--- src/rtl/regfile_wb_arbiter.sv ---
// Write-back arbiter: two producers (ALU result, load return) share the single
// register-file write port; loads win by default, a bounded wait protects the ALU.

package rv32_isa;
    localparam int RegWidth     = 32;
    localparam int RegAddrWidth = 5;
endpackage

module regfile_wb_arbiter
    import rv32_isa::*;
#(
    parameter int MaxWait  = 4,
    parameter int CntWidth = 16
) (
    input  logic                    iClk,
    input  logic                    nRst,
    input  logic                    iAlu_Valid,
    output logic                    oAlu_Ready,
    input  logic [RegAddrWidth-1:0] iAlu_Addr,
    input  logic [RegWidth-1:0]     iAlu_Data,
    input  logic                    iMem_Valid,
    output logic                    oMem_Ready,
    input  logic [RegAddrWidth-1:0] iMem_Addr,
    input  logic [RegWidth-1:0]     iMem_Data,
    output logic                    oWriteEn,
    output logic [RegAddrWidth-1:0] oAddr_Rd,
    output logic [RegWidth-1:0]     oRd,
    output logic [1:0]              oGrant,
    output logic [CntWidth-1:0]     oConflicts
);

    localparam int WaitWidth = $clog2(MaxWait + 1);

    logic [WaitWidth-1:0] wait_cnt;
    logic                 alu_forced;
    logic                 both_valid;

    assign alu_forced = (wait_cnt == WaitWidth'(MaxWait));
    assign both_valid = iAlu_Valid && iMem_Valid;

    // ALU only wins a conflict once it has lost MaxWait cycles in a row.
    always_comb begin
        oAlu_Ready = 1'b0;
        oMem_Ready = 1'b0;
        if (nRst) begin
            if (iAlu_Valid && (!iMem_Valid || alu_forced)) begin
                oAlu_Ready = 1'b1;
            end else if (iMem_Valid) begin
                oMem_Ready = 1'b1;
            end
        end
    end

    always_ff @(posedge iClk) begin
        if (!nRst) begin
            oWriteEn   <= 1'b0;
            oAddr_Rd   <= '0;
            oRd        <= '0;
            oGrant     <= 2'b00;
            oConflicts <= '0;
            wait_cnt   <= '0;
        end else begin
            oWriteEn <= 1'b0;
            oGrant   <= 2'b00;

            // x0 writes are accepted and reported in oGrant, but leave the port untouched.
            if (oAlu_Ready) begin
                oGrant <= 2'b01;
                if (iAlu_Addr != '0) begin
                    oWriteEn <= 1'b1;
                    oAddr_Rd <= iAlu_Addr;
                    oRd      <= iAlu_Data;
                end
            end else if (oMem_Ready) begin
                oGrant <= 2'b10;
                if (iMem_Addr != '0) begin
                    oWriteEn <= 1'b1;
                    oAddr_Rd <= iMem_Addr;
                    oRd      <= iMem_Data;
                end
            end

            if (!iAlu_Valid || oAlu_Ready) begin
                wait_cnt <= '0;
            end else if (!alu_forced) begin
                wait_cnt <= wait_cnt + WaitWidth'(1);
            end

            if (both_valid && (oConflicts != {CntWidth{1'b1}})) begin
                oConflicts <= oConflicts + CntWidth'(1);
            end
        end
    end

endmodule

--- config.mk ---
export PLATFORM = asap7
export DESIGN_NAME = regfile_wb_arbiter
export DESIGN_NICKNAME = d
export VERILOG_FILES = /design/src/rtl/regfile_wb_arbiter.sv
export SDC_FILE = /design/constraint.sdc
export NUM_CORES = 1
export LEC_CHECK = 0
export BUFFER_PORTS_ARGS = -buffer_cell BUFx2_ASAP7_75t_R
export CORE_UTILIZATION = 50
export CORNER = TC
export DETAILED_ROUTE_END_ITERATION = 16
export PLACE_DENSITY = 0.84
export SYNTH_ARGS = -nofsm -noshare
export SYNTH_HDL_FRONTEND = slang
export SYNTH_SLANG_ARGS = --single-unit
--- constraint.sdc ---
# times in ps, capacitances in fF
create_clock -name iClk -period 390 [get_ports iClk]
set_input_delay 117 -clock iClk [delete_from_list [all_inputs] [get_ports iClk]]
set_output_delay 117 -clock iClk [all_outputs]
set_load 10 [all_outputs]
--- asap7_excerpts/config.mk ---
# Excerpt of asap7/config.mk
# The design's config.mk overrides what is set with ?=.
export DONT_USE_CELLS          = *x1p*_ASAP7* *xp*_ASAP7*
export DONT_USE_CELLS          += SDF* ICG*
export MIN_ROUTING_LAYER       ?= M2
export MIN_CLK_ROUTING_LAYER   ?= M4
export MAX_ROUTING_LAYER       ?= M7
--- asap7_excerpts/tech.lef ---
# Excerpt of asap7/lef/asap7_tech_1x_201209.lef
LAYER M1
  TYPE ROUTING ;
  DIRECTION VERTICAL ;
  PITCH 0.036 ;
  WIDTH 0.018 ;
END M1
LAYER M2
  TYPE ROUTING ;
  DIRECTION HORIZONTAL ;
  WIDTH 0.018 ;
  PITCH 0.045 0.036 ;
END M2
LAYER M3
  TYPE ROUTING ;
  DIRECTION VERTICAL ;
  PITCH 0.036 ;
  WIDTH 0.018 ;
END M3
LAYER M4
  TYPE ROUTING ;
  DIRECTION HORIZONTAL ;
  PITCH 0.048 ;
  WIDTH 0.024 ;
END M4
LAYER M5
  TYPE ROUTING ;
  DIRECTION VERTICAL ;
  PITCH 0.048 ;
  WIDTH 0.024 ;
END M5
LAYER M6
  TYPE ROUTING ;
  DIRECTION HORIZONTAL ;
  PITCH 0.064 ;
  WIDTH 0.032 ;
END M6
LAYER M7
  TYPE ROUTING ;
  DIRECTION VERTICAL ;
  PITCH 0.064 ;
  WIDTH 0.032 ;
  TYPE ROUTING ;
  DIRECTION VERTICAL ;
END M7
# Excerpt of asap7/lef/asap7sc7p5t_28_R_1x_220121a.lef
SITE asap7sc7p5t
  CLASS CORE ;
  SIZE 0.054 BY 0.270 ;
END asap7sc7p5t
--- asap7_excerpts/setRC.tcl ---
# Excerpt of asap7/setRC.tcl
# kohm/um and fF/um, for estimates until the routed wires are extracted.
set_layer_rc -layer M2 -resistance 4.62311E-02 -capacitance 1.84542E-01
set_layer_rc -layer M3 -resistance 3.63251E-02 -capacitance 1.53955E-01
set_layer_rc -layer M4 -resistance 2.03083E-02 -capacitance 1.89434E-01
set_layer_rc -layer M5 -resistance 1.93005E-02 -capacitance 1.71593E-01
set_layer_rc -layer M6 -resistance 1.18619E-02 -capacitance 1.76146E-01
set_layer_rc -layer M7 -resistance 1.25311E-02 -capacitance 1.47030E-01
set_wire_rc -signal -resistance 3.23151E-02 -capacitance 1.73323E-01
set_wire_rc -clock -resistance 5.13971E-02 -capacitance 1.44549E-01
--- asap7_excerpts/cells.lib ---
/* An excerpt, not the whole library; the values are those that the flow read. It holds, for a
   selection of cell families, the type with the most total area after synthesis (run 1). It also
   covers part of the worst setup path after synthesis (run 1). Some of that path's arcs have their
   delay table, in full. Where several tables fit an arc's edges, the slowest sets its delay; tables
   that set no delay on this path are left out. Units and nominal conditions, the same in each file,
   are given once. Everything else is left out. */
/* asap7/lib/NLDM/asap7sc7p5t_AO_RVT_TT_nldm_211120.lib.gz */
library (asap7sc7p5t_AO_RVT_TT_nldm_211120) {
  delay_model : table_lookup;
  capacitive_load_unit (1,ff);
  leakage_power_unit : "1pW";
  time_unit : "1ps";
  voltage_unit : "1V";
  nom_temperature : 25;
  nom_voltage : 0.7;
  operating_conditions (PVT_0P7V_25C) {
    process : 1;
    temperature : 25;
    voltage : 0.7;
  }
  cell (AO221x1_ASAP7_75t_R) {
    area : 0.1458;
    leakage_power () {
      value : 116.07;
    }
    pin (Y) {
      direction : output;
      function : "(A1 * A2) + (B1 * B2) + (C)";
    }
    pin (A1) {
      direction : input;
      capacitance : 0.47191;
    }
    pin (A2) {
      direction : input;
      capacitance : 0.437606;
    }
    pin (B1) {
      direction : input;
      capacitance : 0.517836;
    }
    pin (B2) {
      direction : input;
      capacitance : 0.484954;
    }
    pin (C) {
      direction : input;
      capacitance : 0.481658;
    }
  }
}
/* asap7/lib/NLDM/asap7sc7p5t_OA_RVT_TT_nldm_211120.lib.gz */
library (asap7sc7p5t_OA_RVT_TT_nldm_211120) {
  lu_table_template (delay_template_7x7_x1) {
    variable_1 : input_net_transition;
    variable_2 : total_output_net_capacitance;
  }
  cell (OA211x2_ASAP7_75t_R) {
    area : 0.11664;
    leakage_power () {
      value : 158.446;
    }
    pin (Y) {
      direction : output;
      function : "(A1 * B * C) + (A2 * B * C)";
    }
    pin (A1) {
      direction : input;
      capacitance : 0.488092;
    }
    pin (A2) {
      direction : input;
      capacitance : 0.516908;
    }
    pin (B) {
      direction : input;
      capacitance : 0.393812;
    }
    pin (C) {
      direction : input;
      capacitance : 0.404454;
    }
  }
  cell (OA31x2_ASAP7_75t_R) {
    area : 0.2187;
    pin (Y) {
      direction : output;
      function : "(A1 * B1) + (A2 * B1) + (A3 * B1)";
      timing () {
        related_pin : "B1";
        timing_sense : positive_unate;
        timing_type : combinational;
        when : "(A1 * !A2 * !A3)";
        cell_fall (delay_template_7x7_x1) {
          index_1 ("5, 10, 20, 40, 80, 160, 320");
          index_2 ("1.44, 2.88, 5.76, 11.52, 23.04, 46.08, 92.16");
          values ( \
            "26.5184, 30.6607, 37.0893, 47.7973, 67.172, 104.78, 179.658", \
            "28.1482, 32.2877, 38.7167, 49.4156, 68.7913, 106.415, 181.293", \
            "31.9345, 36.0596, 42.4927, 53.1991, 72.5896, 110.209, 185.09", \
            "39.3241, 43.4521, 49.8757, 60.4876, 79.8991, 117.528, 192.416", \
            "51.4608, 55.9116, 62.5853, 73.5494, 93.0383, 130.671, 205.549", \
            "68.6239, 73.6276, 81.0637, 92.6481, 112.58, 150.278, 225.16", \
            "92.5154, 98.2587, 106.697, 119.25, 140.024, 177.925, 252.845" \
          );
        }
      }
    }
    pin (A1) {
      direction : input;
      capacitance : 0.881756;
    }
    pin (A2) {
      direction : input;
      capacitance : 0.886317;
    }
    pin (A3) {
      direction : input;
      capacitance : 1.06364;
    }
    pin (B1) {
      direction : input;
      capacitance : 0.5018;
    }
  }
}
/* asap7/lib/NLDM/asap7sc7p5t_SEQ_RVT_TT_nldm_220123.lib */
library (asap7sc7p5t_SEQ_RVT_TT_nldm_220123) {
  cell (DFFHQNx1_ASAP7_75t_R) {
    area : 0.2916;
    leakage_power () {
      value : 229.737;
    }
    pin (QN) {
      direction : output;
      function : "IQN";
    }
    pin (CLK) {
      direction : input;
      capacitance : 0.474736;
    }
    pin (D) {
      direction : input;
      capacitance : 0.558822;
    }
    ff (IQN,IQNN) {
      clocked_on : "CLK";
      next_state : "!D";
    }
  }
}
/* asap7/lib/NLDM/asap7sc7p5t_SIMPLE_RVT_TT_nldm_211120.lib.gz */
library (asap7sc7p5t_SIMPLE_RVT_TT_nldm_211120) {
  lu_table_template (delay_template_7x7_x1) {
    variable_1 : input_net_transition;
    variable_2 : total_output_net_capacitance;
  }
  cell (NOR2x1_ASAP7_75t_R) {
    area : 0.08748;
    pin (Y) {
      direction : output;
      function : "(!A * !B)";
      timing () {
        related_pin : "B";
        timing_sense : negative_unate;
        timing_type : combinational;
        cell_rise (delay_template_7x7_x1) {
          index_1 ("5, 10, 20, 40, 80, 160, 320");
          index_2 ("0.72, 1.44, 2.88, 5.76, 11.52, 23.04, 46.08");
          values ( \
            "8.21993, 11.1629, 16.8677, 28.0452, 50.4656, 95.2178, 184.709", \
            "9.71345, 12.7294, 18.3724, 29.6078, 52.0548, 96.8005, 186.4", \
            "12.2779, 15.8252, 21.623, 32.8967, 55.2697, 99.886, 189.438", \
            "15.6756, 20.4139, 27.8606, 39.4473, 61.8779, 106.531, 195.971", \
            "19.9003, 26.358, 36.3008, 51.8688, 75.5422, 120.47, 208.914", \
            "25.2662, 33.8815, 47.4124, 68.0857, 99.8104, 147.629, 237.408", \
            "31.9081, 43.0836, 61.2083, 89.1961, 132.093, 195.567, 292.277" \
          );
        }
      }
    }
    pin (A) {
      direction : input;
      capacitance : 1.00136;
    }
    pin (B) {
      direction : input;
      capacitance : 1.01718;
    }
  }
}
The excerpt's cells in the synthesized netlist (run 1)
instances and area
  cell                           number  area of all instances (um2)
  DFFHQNx1                       59      17.204
  AO221x1                        37      5.395
  OA211x2                        38      4.432
  OA31x2                         3       0.656
  NOR2x1                         4       0.350
  types not in the excerpt (21)  201     16.432
  all cells                      342     44.469

Cell delays on the worst setup path before layout (run 1)
Ideal clock, no wire load.

start of the path
  kind = in2out
  input arrival = 117.0 ps

arcs
  cell    pins     transitions   input slew (ps)  fanout  load (fF)  cell delay (ps)  output arrival (ps)
  OA31x2  B1 -> Y  fall -> fall  0.0              4       2.73       28.6             145.6
  NOR2x1  B -> Y   fall -> rise  17.8             2       1.07       13.4             159.0
  BUFx2   A -> Y   rise -> rise  16.3             10      4.55       27.8             186.8
  BUFx2   A -> Y   rise -> rise  23.8             10      13.92      48.9             235.7

end of the path
  data arrival time = 235.7 ps
  required time = 273.0 ps
  path slack = 37.3 ps

==> results of run 1 <==
timing repair:
item                       CTS  global route
hold endpoints to repair     0             0
setup buffers                0             2
hold buffers                 0             0
setup endpoints to repair    0             1
resized for setup            0             2
sequential cells by signal (all words and copies together) (netlist names):
register	flops
oConflicts	16
oWriteEn	1
oRd	32
oAddr_Rd	5
oGrant	2
wait_cnt	3
through the flow:
stage | utilization | cell area, sq um | power, W | hold WS [ps]
global placement | 0.636 | 54.8 | 0.000322 | 57.2
global route | 0.658 | 56.8 | 0.000467 | 58.4
detailed placement | 0.636 | 54.8 | 0.000323 | 56.8
CTS | 0.656 | 56.6 | 0.000457 | 56.0
finish | 0.658 | 56.8 | 0.000457 | 56.4
floorplan | - | 44.5 | 0.000292 | 54.6
critical path: stages, from the launching register on:
cell      delay [ps]
DFFHQNx1          69
INVx2             22
OA31x2            45
NOR2x1            19
BUFx2             41
final cells by class:
| class | instances | area, sq um | share of cell area |
|---|---|---|---|
| multi-input combinational | 190 | 22.1 | 0.389 |
| sequential | 59 | 17.2 | 0.303 |
| timing repair buffer | 148 | 11.1 | 0.195 |
| inverter | 60 | 2.64 | 0.0465 |
| tap | 68 | 1.98 | 0.0349 |
| clock buffer | 14 | 1.60 | 0.0282 |
| clock inverter | 2 | 0.146 | 0.00257 |
report_power, final:
group	leakage, nW	switching (W)	internal, W
logic	34.5	0.0000741	0.0000469
clock network	2.13	0.0000682	0.0000728
registers	13.3	0.00000325	0.000191
total	50.0	0.000145	0.000311
per-layer routing:
layer | wire (um) | up-vias
M3 | 480 | 334
M7 | 0 | -
M6 | 0 | 0
M5 | 69 | 0
M4 | 120 | 80
M2 | 418 | 1967
M1 | - | 1472
cells by family after synthesis:
family	Yosys count
and+or+nand+nor	54
buffers and inverters	93
DFF	59
xor gates and xnor gates	8
AOI/OAI and AO/OA	128
Yosys cell counts (2+ instances only):
library cell and instances:
AO221x1 37, OR4x1 7, OA21x2 41, BUFx3 9
OA31x2 3, XNOR2x2 6, OA211x2 38, NOR3x1 2
AND2x2 8, OR3x1 9, AND3x1 11, BUFx2 24
NOR2x1 4, OAI21x1 7, OR5x1 2, NAND2x1 8
INVx1 59, DFFHQNx1 59
path summary, 6_finish.rpt:
check	cells after the start	slack (ps)	start	to
worst max-delay path	4	13	wait_cnt[1]	oAlu_Ready
worst min-delay path	1	56	oConflicts[15]	oConflicts[15]
worst max register to register	6	86	wait_cnt[1]	oRd[6]
worst min register to register	1	56	oConflicts[15]	oConflicts[15]
==> results.json, run 1 <==
{
  "syn-mean-instance-area_sq_um": 0.130,
  "synth_area_sq_um": 44.5,
  "synth_fa_ha_area_frac": 0,
  "vias_per_cell": 7.12,
  "yosys.area_share.simple": 0.115,
  "synthXorXnorAreaFrac": 0.0292,
  "instances_no_fill": 541,
  "synth_top_area_frac": 0.387,
  "core_area_sq_um": 86.3,
  "htree_levels": 3,
  "relSlewSlack": 0.742,
  "syn-num-nets": 420,
  "cts-root-buf": "BUFx2",
  "hold_viol": 0,
  "die_w_um": 11.4,
  "place_congestion": 0.529,
  "rsz0062_at_grt": "false",
  "cts_tree": "done",
  "criticalPathCategory": "flip-flop to primary output",
  "hpwlAfterDp_um": 798,
  "most-common-layout-cells": "BUFx2 (145), INVx1 (59), DFFHQNx1 (57), OA21x2 (41), OA211x2 (38)",
  "grt_pass1_wl_um": 1740,
  "synth_compound_area_frac": 0.353,
  "die_h_um": 11.4,
  "vias": 3853,
  "synthToLayoutAreaGrowth_pct": 27.7,
  "cp.arrival_ps": 260,
  "grt_usage": 0.0999,
  "start_util": 0.516,
  "fillers": 487,
  "power.density_nw_per_um2": 8040,
  "io_pins": 136,
  "worstPathMaxFanout": 9,
  "pre_cts_ws_ps": 23.7,
  "tns_ps": 0,
  "crit_required_ps": 273,
  "ys_seq_elements": 59,
  "fin_skew_ps": 5.44,
  "synth-seq-area-share": 0.387,
  "layout_setup_ws_ps": 12.6,
  "wirelength_um": 1090,
  "n_antenna_cell": 0,
  "dp_cells": 523,
  "hold_class": "flip-flop to flip-flop",
  "ys_types": 26,
  "numPortBuffers": 135,
  "drive_gt1_frac": 0.564,
  "cp-start-kind": "flip-flop",
  "cp-end-kind": "primary output",
  "drc": 0,
  "ys_async_sr_fraction": 0,
  "antenna_left": 0,
  "final_common_cell": "BUFx2",
  "fmax_mhz": 2650,
  "period_minus_slack_ps": 377,
  "grt-ovfl-total": 0,
  "wire_per_inst_um": 2.01,
  "leakagePower_nw": 50.0,
  "synth_comb_area_leader": "compound AO/OA/AOI/OAI gates",
  "synthCells": 342,
  "drv_slew": 0,
  "fin_nets": 546,
  "worstMarginPinSlew_ps": 82.5,
  "setup_violations": 0,
  "ys_warn_count": 1,
  "fp-row-count": 34,
  "yosysTopAreaCell": "DFFHQNx1",
  "clk_latency_ps": 62,
  "cts.path.max_buffers": 2,
  "clk_pin_slew_ps": 31,
  "drt_iter0_drc": 125,
  "first_global_vias": 3717,
  "cts_sinks": 59,
  "cts_buffers": 9,
  "grt_max_degree": 39,
  "use_m4": 0.0295,
  "grtUsagem3": 0.181,
  "die_area_sq_um": 131,
  "status": "complete, no violations",
  "dr.pass1.iters": 4,
  "cap_viol_max_count": 0,
  "synth_area_leaders": "DFFHQNx1 (39%), AO221x1 (12%), OA211x2 (10%)",
  "timing.final.crit_share": 0.968,
  "busiest_layer": "M2",
  "peakVddDrop_uv": 3520,
  "synth_flop_cell": "DFFHQNx1",
  "gr-usage-m2": 0.235
}
No activity file was read; power rests on OpenSTA's default activity.
==> run 2: changes to the inputs <==
BUFFER_PORTS_ARGS = not set   (was -buffer_cell BUFx2_ASAP7_75t_R)
DONT_BUFFER_PORTS = 1   (was not set)
PLACE_DENSITY = 0.71   (was 0.84)
SETUP_SLACK_MARGIN = 15.0   (was not set)
==> run 2 against run 1 <==
- combinational power down 24%
- maximum frequency is 5.4% higher
- first-iteration DRC count grew 1.6%
- flip-flop and latch count stayed put
- critical path type unchanged
- hold slack got worse by 3.6 ps
- register-to-register slack better by 6 ps
- clock skew up 1.0 ps
- highest routed layer unchanged
- critical path depth down 1
- largest cell class unchanged
- sequential share of layout area increased by 6.7 points
- largest power group unchanged
- wire length down 13%
==> results.json, run 2 (same netlist as run 1, synthesis figures left out) <==
{
  "pre_cts_ws_ps": 59.7,
  "r2r-start": "wait_cnt[1]",
  "fin_nets": 409,
  "cts-resized-gates": 0,
  "reg2reg_to": "oRd[6]",
  "placed_cell_area_sq_um": 45.0,
  "clk_latency_ps": 62,
  "cts_buffers": 9,
  "n_antenna_cell": 0,
  "numPortBuffers": 0,
  "vias": 3242,
  "drive_gt1_frac": 0.381,
  "worstPathMaxFanout": 17,
  "largest_reg_flops": 32,
  "crit_path_cell_trace": "OA31x2 > NOR2x1 > BUFx6f",
  "crit_path_start": "wait_cnt[2]",
  "io_pins": 136,
  "leakagePower_nw": 37.8,
  "criticalPathCategory": "flip-flop to primary output",
  "hold_viol": 0,
  "setup_violations": 0,
  "endpoint": "oAlu_Ready",
  "cp-start-kind": "flip-flop",
  "max_stage_delay_ps": 80,
  "wl_m2_um": 352,
  "top_register": "oRd",
  "r2r_cells": 6,
  "cts_sinks": 59,
  "most-common-layout-cells": "INVx1 (59), DFFHQNx1 (59), OA21x2 (41), OA211x2 (38), AO221x1 (37)",
  "crit_path_top_delay_cell": "DFFHQNx1",
  "drc": 0,
  "tns_ps": 0,
  "wl_m4_um": 136,
  "cp.arrival_ps": 241,
  "timing.final.crit_share": 0.918,
  "cap_viol_max_count": 0,
  "peakVddDrop_uv": 2190,
  "top_regs": "oRd x32, oConflicts x16, oAddr_Rd x5",
  "clk_pin_slew_ps": 33,
  "drt_iter0_drc": 127,
  "wirelength_um": 953,
  "reg2reg_setup_slack_ps": 91,
  "power.density_nw_per_um2": 8710,
  "antenna_left": 0,
  "rsz0062_at_grt": "false",
  "vias_per_cell": 8.02,
  "cp-end-kind": "primary output",
  "grt_pass1_wl_um": 1470,
  "synthToLayoutAreaGrowth_pct": 4.39,
  "grt_usage": 0.0855,
  "postCtsSetupRepairBufs": 0,
  "period_minus_slack_ps": 358,
  "relSlewSlack": 0.650,
  "fin_skew_ps": 6.49,
  "place_congestion": 0.526,
  "fmax_mhz": 2790,
  "grt_max_degree": 59,
  "die_h_um": 11.4,
  "timing.hold.ws_ps": 52.8,
  "hold_class": "primary input to flip-flop",
  "start_util": 0.516,
  "wl_m3_um": 379,
  "worstMarginPinSlew_ps": 112,
  "fin_area_sq_um": 46.4,
  "cts-root-buf": "BUFx2",
  "htree_levels": 3,
  "grt-ovfl-total": 0,
  "status": "complete, no violations",
  "drv_slew": 0,
  "die_w_um": 11.4,
  "cts.path.max_buffers": 2,
  "hpwlAfterDp_um": 691,
  "cts_hold_buf": 0,
  "dr.pass1.iters": 4,
  "wire_per_inst_um": 2.36,
  "cts_tree": "done",
  "die_area_sq_um": 131,
  "core_area_sq_um": 86.3,
  "layout_setup_ws_ps": 31.9,
  "crit_required_ps": 273,
  "first_global_vias": 2943,
  "fp-row-count": 34
}
run 2: cell types whose count changed in the layout (fill, tap and decap cells not counted):
cell and delta:
BUFx2 -136, BUFx3 -2, DFFHQNx1 +2, DFFHQNx2 -2, BUFx24 -1, BUFx4f +1
INVx3 +1
run 2: per-stage QoR:
stage           util  cells  total power (W)
2_1_floorplan      -    342         0.000292
6_report       0.538    404         0.000404
3_3_place_gp   0.522    388         0.000294
5_1_grt        0.538    404         0.000415
3_5_place_dp   0.522    388         0.000295
4_1_cts        0.538    404         0.000406
run 2: power breakdown:
part / total [W] / leakage, nW / switching [W] / internal (W)
sequential: 0.000195 / 13.2 / 0.00000334 / 0.000191
clock: 0.000118 / 1.56 / 0.0000673 / 0.0000506
combinational: 0.0000919 / 23.0 / 0.0000640 / 0.0000279
total: 0.000404 / 37.8 / 0.000135 / 0.000270
run 2: worst min-delay path by stage:
| stage | cells past startpoint | slack [ps] | from | endpoint |
|---|---|---|---|---|
| floorplan | 1 | 55 | oConflicts[15] | oConflicts[15] |
| global placement | 1 | 57 | oConflicts[15] | oConflicts[15] |
| detailed placement | 1 | 58 | oConflicts[15] | oConflicts[15] |
| CTS | 1 | 51 | nRst | oConflicts[10] |
| global route | 1 | 47 | nRst | oConflicts[10] |
| finish | 1 | 53 | nRst | oConflicts[10] |
run 2: worst max-delay path: cells and delay by family (launching register included):
| family | cells | cell delay, ps |
|---|---|---|
| DFF | 1 | 80 |
| AOI/OAI and AO/OA | 1 | 49 |
| buffers and inverters | 1 | 31 |
| and+or+nand+nor | 1 | 17 |
run 2: routing by layer:
metal	up-vias	global-route usage	part of all wire
M1	1198	-	-
M2	1663	0.198	0.37
M3	297	0.140	0.40
M4	84	0.0409	0.14
M5	0	0.0479	0.088
M6	0	0	0
M7	-	0	0
run 2: cell type report:
cell class	instances	area, sq um
tap	68	1.98
inverter	60	2.64
fill	449	39.8
timing repair buffer	11	1.08
clock buffer	13	1.21
sequential	59	17.2
multi-input combinational	190	22.1
clock inverter	3	0.219
==> run 3: changes to the inputs <==
CORE_ASPECT_RATIO = 1.25   (was not set)
HOLD_SLACK_MARGIN = 10.0   (was not set)
PLACE_DENSITY = 0.73   (was 0.71)
clock period = 310 ps   (was 390 ps; I/O delays follow)
==> run 3 against run 2 <==
- clock skew shrank 1.1 ps
- final cell count rose by 6.9%
- critical path depth up 1
- hold slack got worse by 27 ps
- combinational power up 34%
- register-to-register slack worse by 74 ps
- flip-flop and latch count is the same
- design area increased by 9.4%
- global-route usage is 0.90 points higher
- largest cell class unchanged
==> results.json, run 3 (same netlist as run 1, synthesis figures left out) <==
{
  "cp-start-kind": "flip-flop",
  "hpwlAfterDp_um": 736,
  "pre_cts_ws_ps": 17.3,
  "r2r_cells": 7,
  "hold_viol": 0,
  "start_util": 0.518,
  "top_register": "oRd",
  "grt-ovfl-total": 0,
  "dp_cells": 405,
  "top_regs": "oRd x32, oConflicts x16, oAddr_Rd x5",
  "final_common_cell": "DFFHQNx1",
  "fmax_mhz": 3240,
  "die_w_um": 10.4,
  "wire_per_inst_um": 2.43,
  "cts_hold_buf": 0,
  "drt_iter0_drc": 181,
  "numPortBuffers": 0,
  "timing.hold.ws_ps": 25.3,
  "cts_tree": "done",
  "clk_pin_slew_ps": 34,
  "fp-row-count": 38,
  "cp.arrival_ps": 216,
  "grt_max_degree": 59,
  "r2r-start": "wait_cnt[1]",
  "fin_skew_ps": 5.35,
  "placed_cell_area_sq_um": 46.3,
  "cap_viol_max_count": 0,
  "core_area_sq_um": 85.9,
  "drive_gt1_frac": 0.441,
  "place_congestion": 0.545,
  "dr.pass1.iters": 4,
  "cp-end-kind": "primary output",
  "hold_depth": 1,
  "reg2reg_to": "oRd[0]",
  "most-common-layout-cells": "DFFHQNx1 (59), INVx1 (54), OA21x2 (41), OA211x2 (38), AO221x1 (37)",
  "io_pins": 136,
  "relSlewSlack": 0.651,
  "layout_setup_ws_ps": 1.21,
  "cts.path.max_buffers": 2,
  "grt_usage": 0.0945,
  "first_global_vias": 3089,
  "vias_per_cell": 7.66,
  "reg2reg_setup_slack_ps": 18,
  "clk_latency_ps": 63,
  "n_antenna_cell": 0,
  "largest_reg_flops": 32,
  "criticalPathCategory": "flip-flop to primary output",
  "grt_pass1_wl_um": 1560,
  "synthToLayoutAreaGrowth_pct": 14.2,
  "cts-root-buf": "BUFx2",
  "die_area_sq_um": 131,
  "holdPathEnd": "oConflicts[13]",
  "instances_no_fill": 432,
  "antenna_left": 0,
  "power.density_nw_per_um2": 12900,
  "hold_class": "primary input to flip-flop",
  "rsz0062_at_grt": "true",
  "wirelength_um": 1050,
  "drc": 0,
  "htree_levels": 3,
  "period_minus_slack_ps": 309,
  "worstMarginPinSlew_ps": 112,
  "timing.final.crit_share": 0.996,
  "cts_sinks": 59,
  "fin_area_sq_um": 50.8,
  "setup_violations": 0,
  "leakagePower_nw": 45.8,
  "worstHoldStart": "nRst",
  "vias": 3308,
  "drv_slew": 0,
  "die_h_um": 12.5,
  "status": "complete, no violations",
  "worstPathMaxFanout": 8,
  "peakVddDrop_uv": 3580,
  "cts_buffers": 9,
  "fin_nets": 429,
  "crit_required_ps": 217
}
## run 3: cell count changes in the layout (fill, tap and decap cells not counted), sizes merged
cell	change
BUF	+23
INV	-3
## run 3: timing repair
action	4_1_cts	5_1_grt
setup buffers	8	0
gates cloned	2	1
resized for setup	6	9
pin swaps	3	3
setup endpoints to repair	3	13
## run 3: through the flow
step / utilization / setup TNS, ps / power, W
after floorplan: - / 0 / 0.000370
after global placement: 0.539 / 0 / 0.000372
after detailed placement: 0.539 / 0 / 0.000373
after CTS: 0.588 / -1.70 / 0.000656
after global routing: 0.591 / -17.6 / 0.000668
final: 0.591 / 0 / 0.000654
## run 3: worst max-delay path by stage
stage / to / startpoint
final: oAlu_Ready / wait_cnt[1]
after global routing: oAlu_Ready / wait_cnt[1]
after CTS: oAlu_Ready / wait_cnt[1]
after detailed placement: oRd[17] / iMem_Valid
after global placement: oRd[30] / iMem_Valid
after floorplan: oAddr_Rd[0] / iMem_Valid
## run 3: layer usage
layer  up-vias  routed length (um)  GRT usage
M7           -                   0          0
M4          88                 146     0.0424
M2        1669                 326      0.179
M3         312                 473      0.177
M1        1239                   -          -
M6           0                   0          0
M5           0                 105     0.0697
## run 3: worst max-delay path: stages (launching register included)
cell and delay [ps]:
DFFHQNx1 62, INVx2 14, OA31x2 32, NOR2x2 15
BUFx12f 24
## run 3: area by class of cell
cell class	count	area (sq um)
clock buffers	16	3.02
multi-input cells	190	22.3
repair buffers	31	3.30
flip-flops and latches	59	17.2
well taps	76	2.22
fillers	433	35.1
inverters	60	2.71
## run 3: power breakdown
part	switching, W	leakage (nW)	internal (W)
logic	0.0000829	28.2	0.0000396
clock network	0.0000901	4.40	0.000197
registers	0.00000399	13.2	0.000241
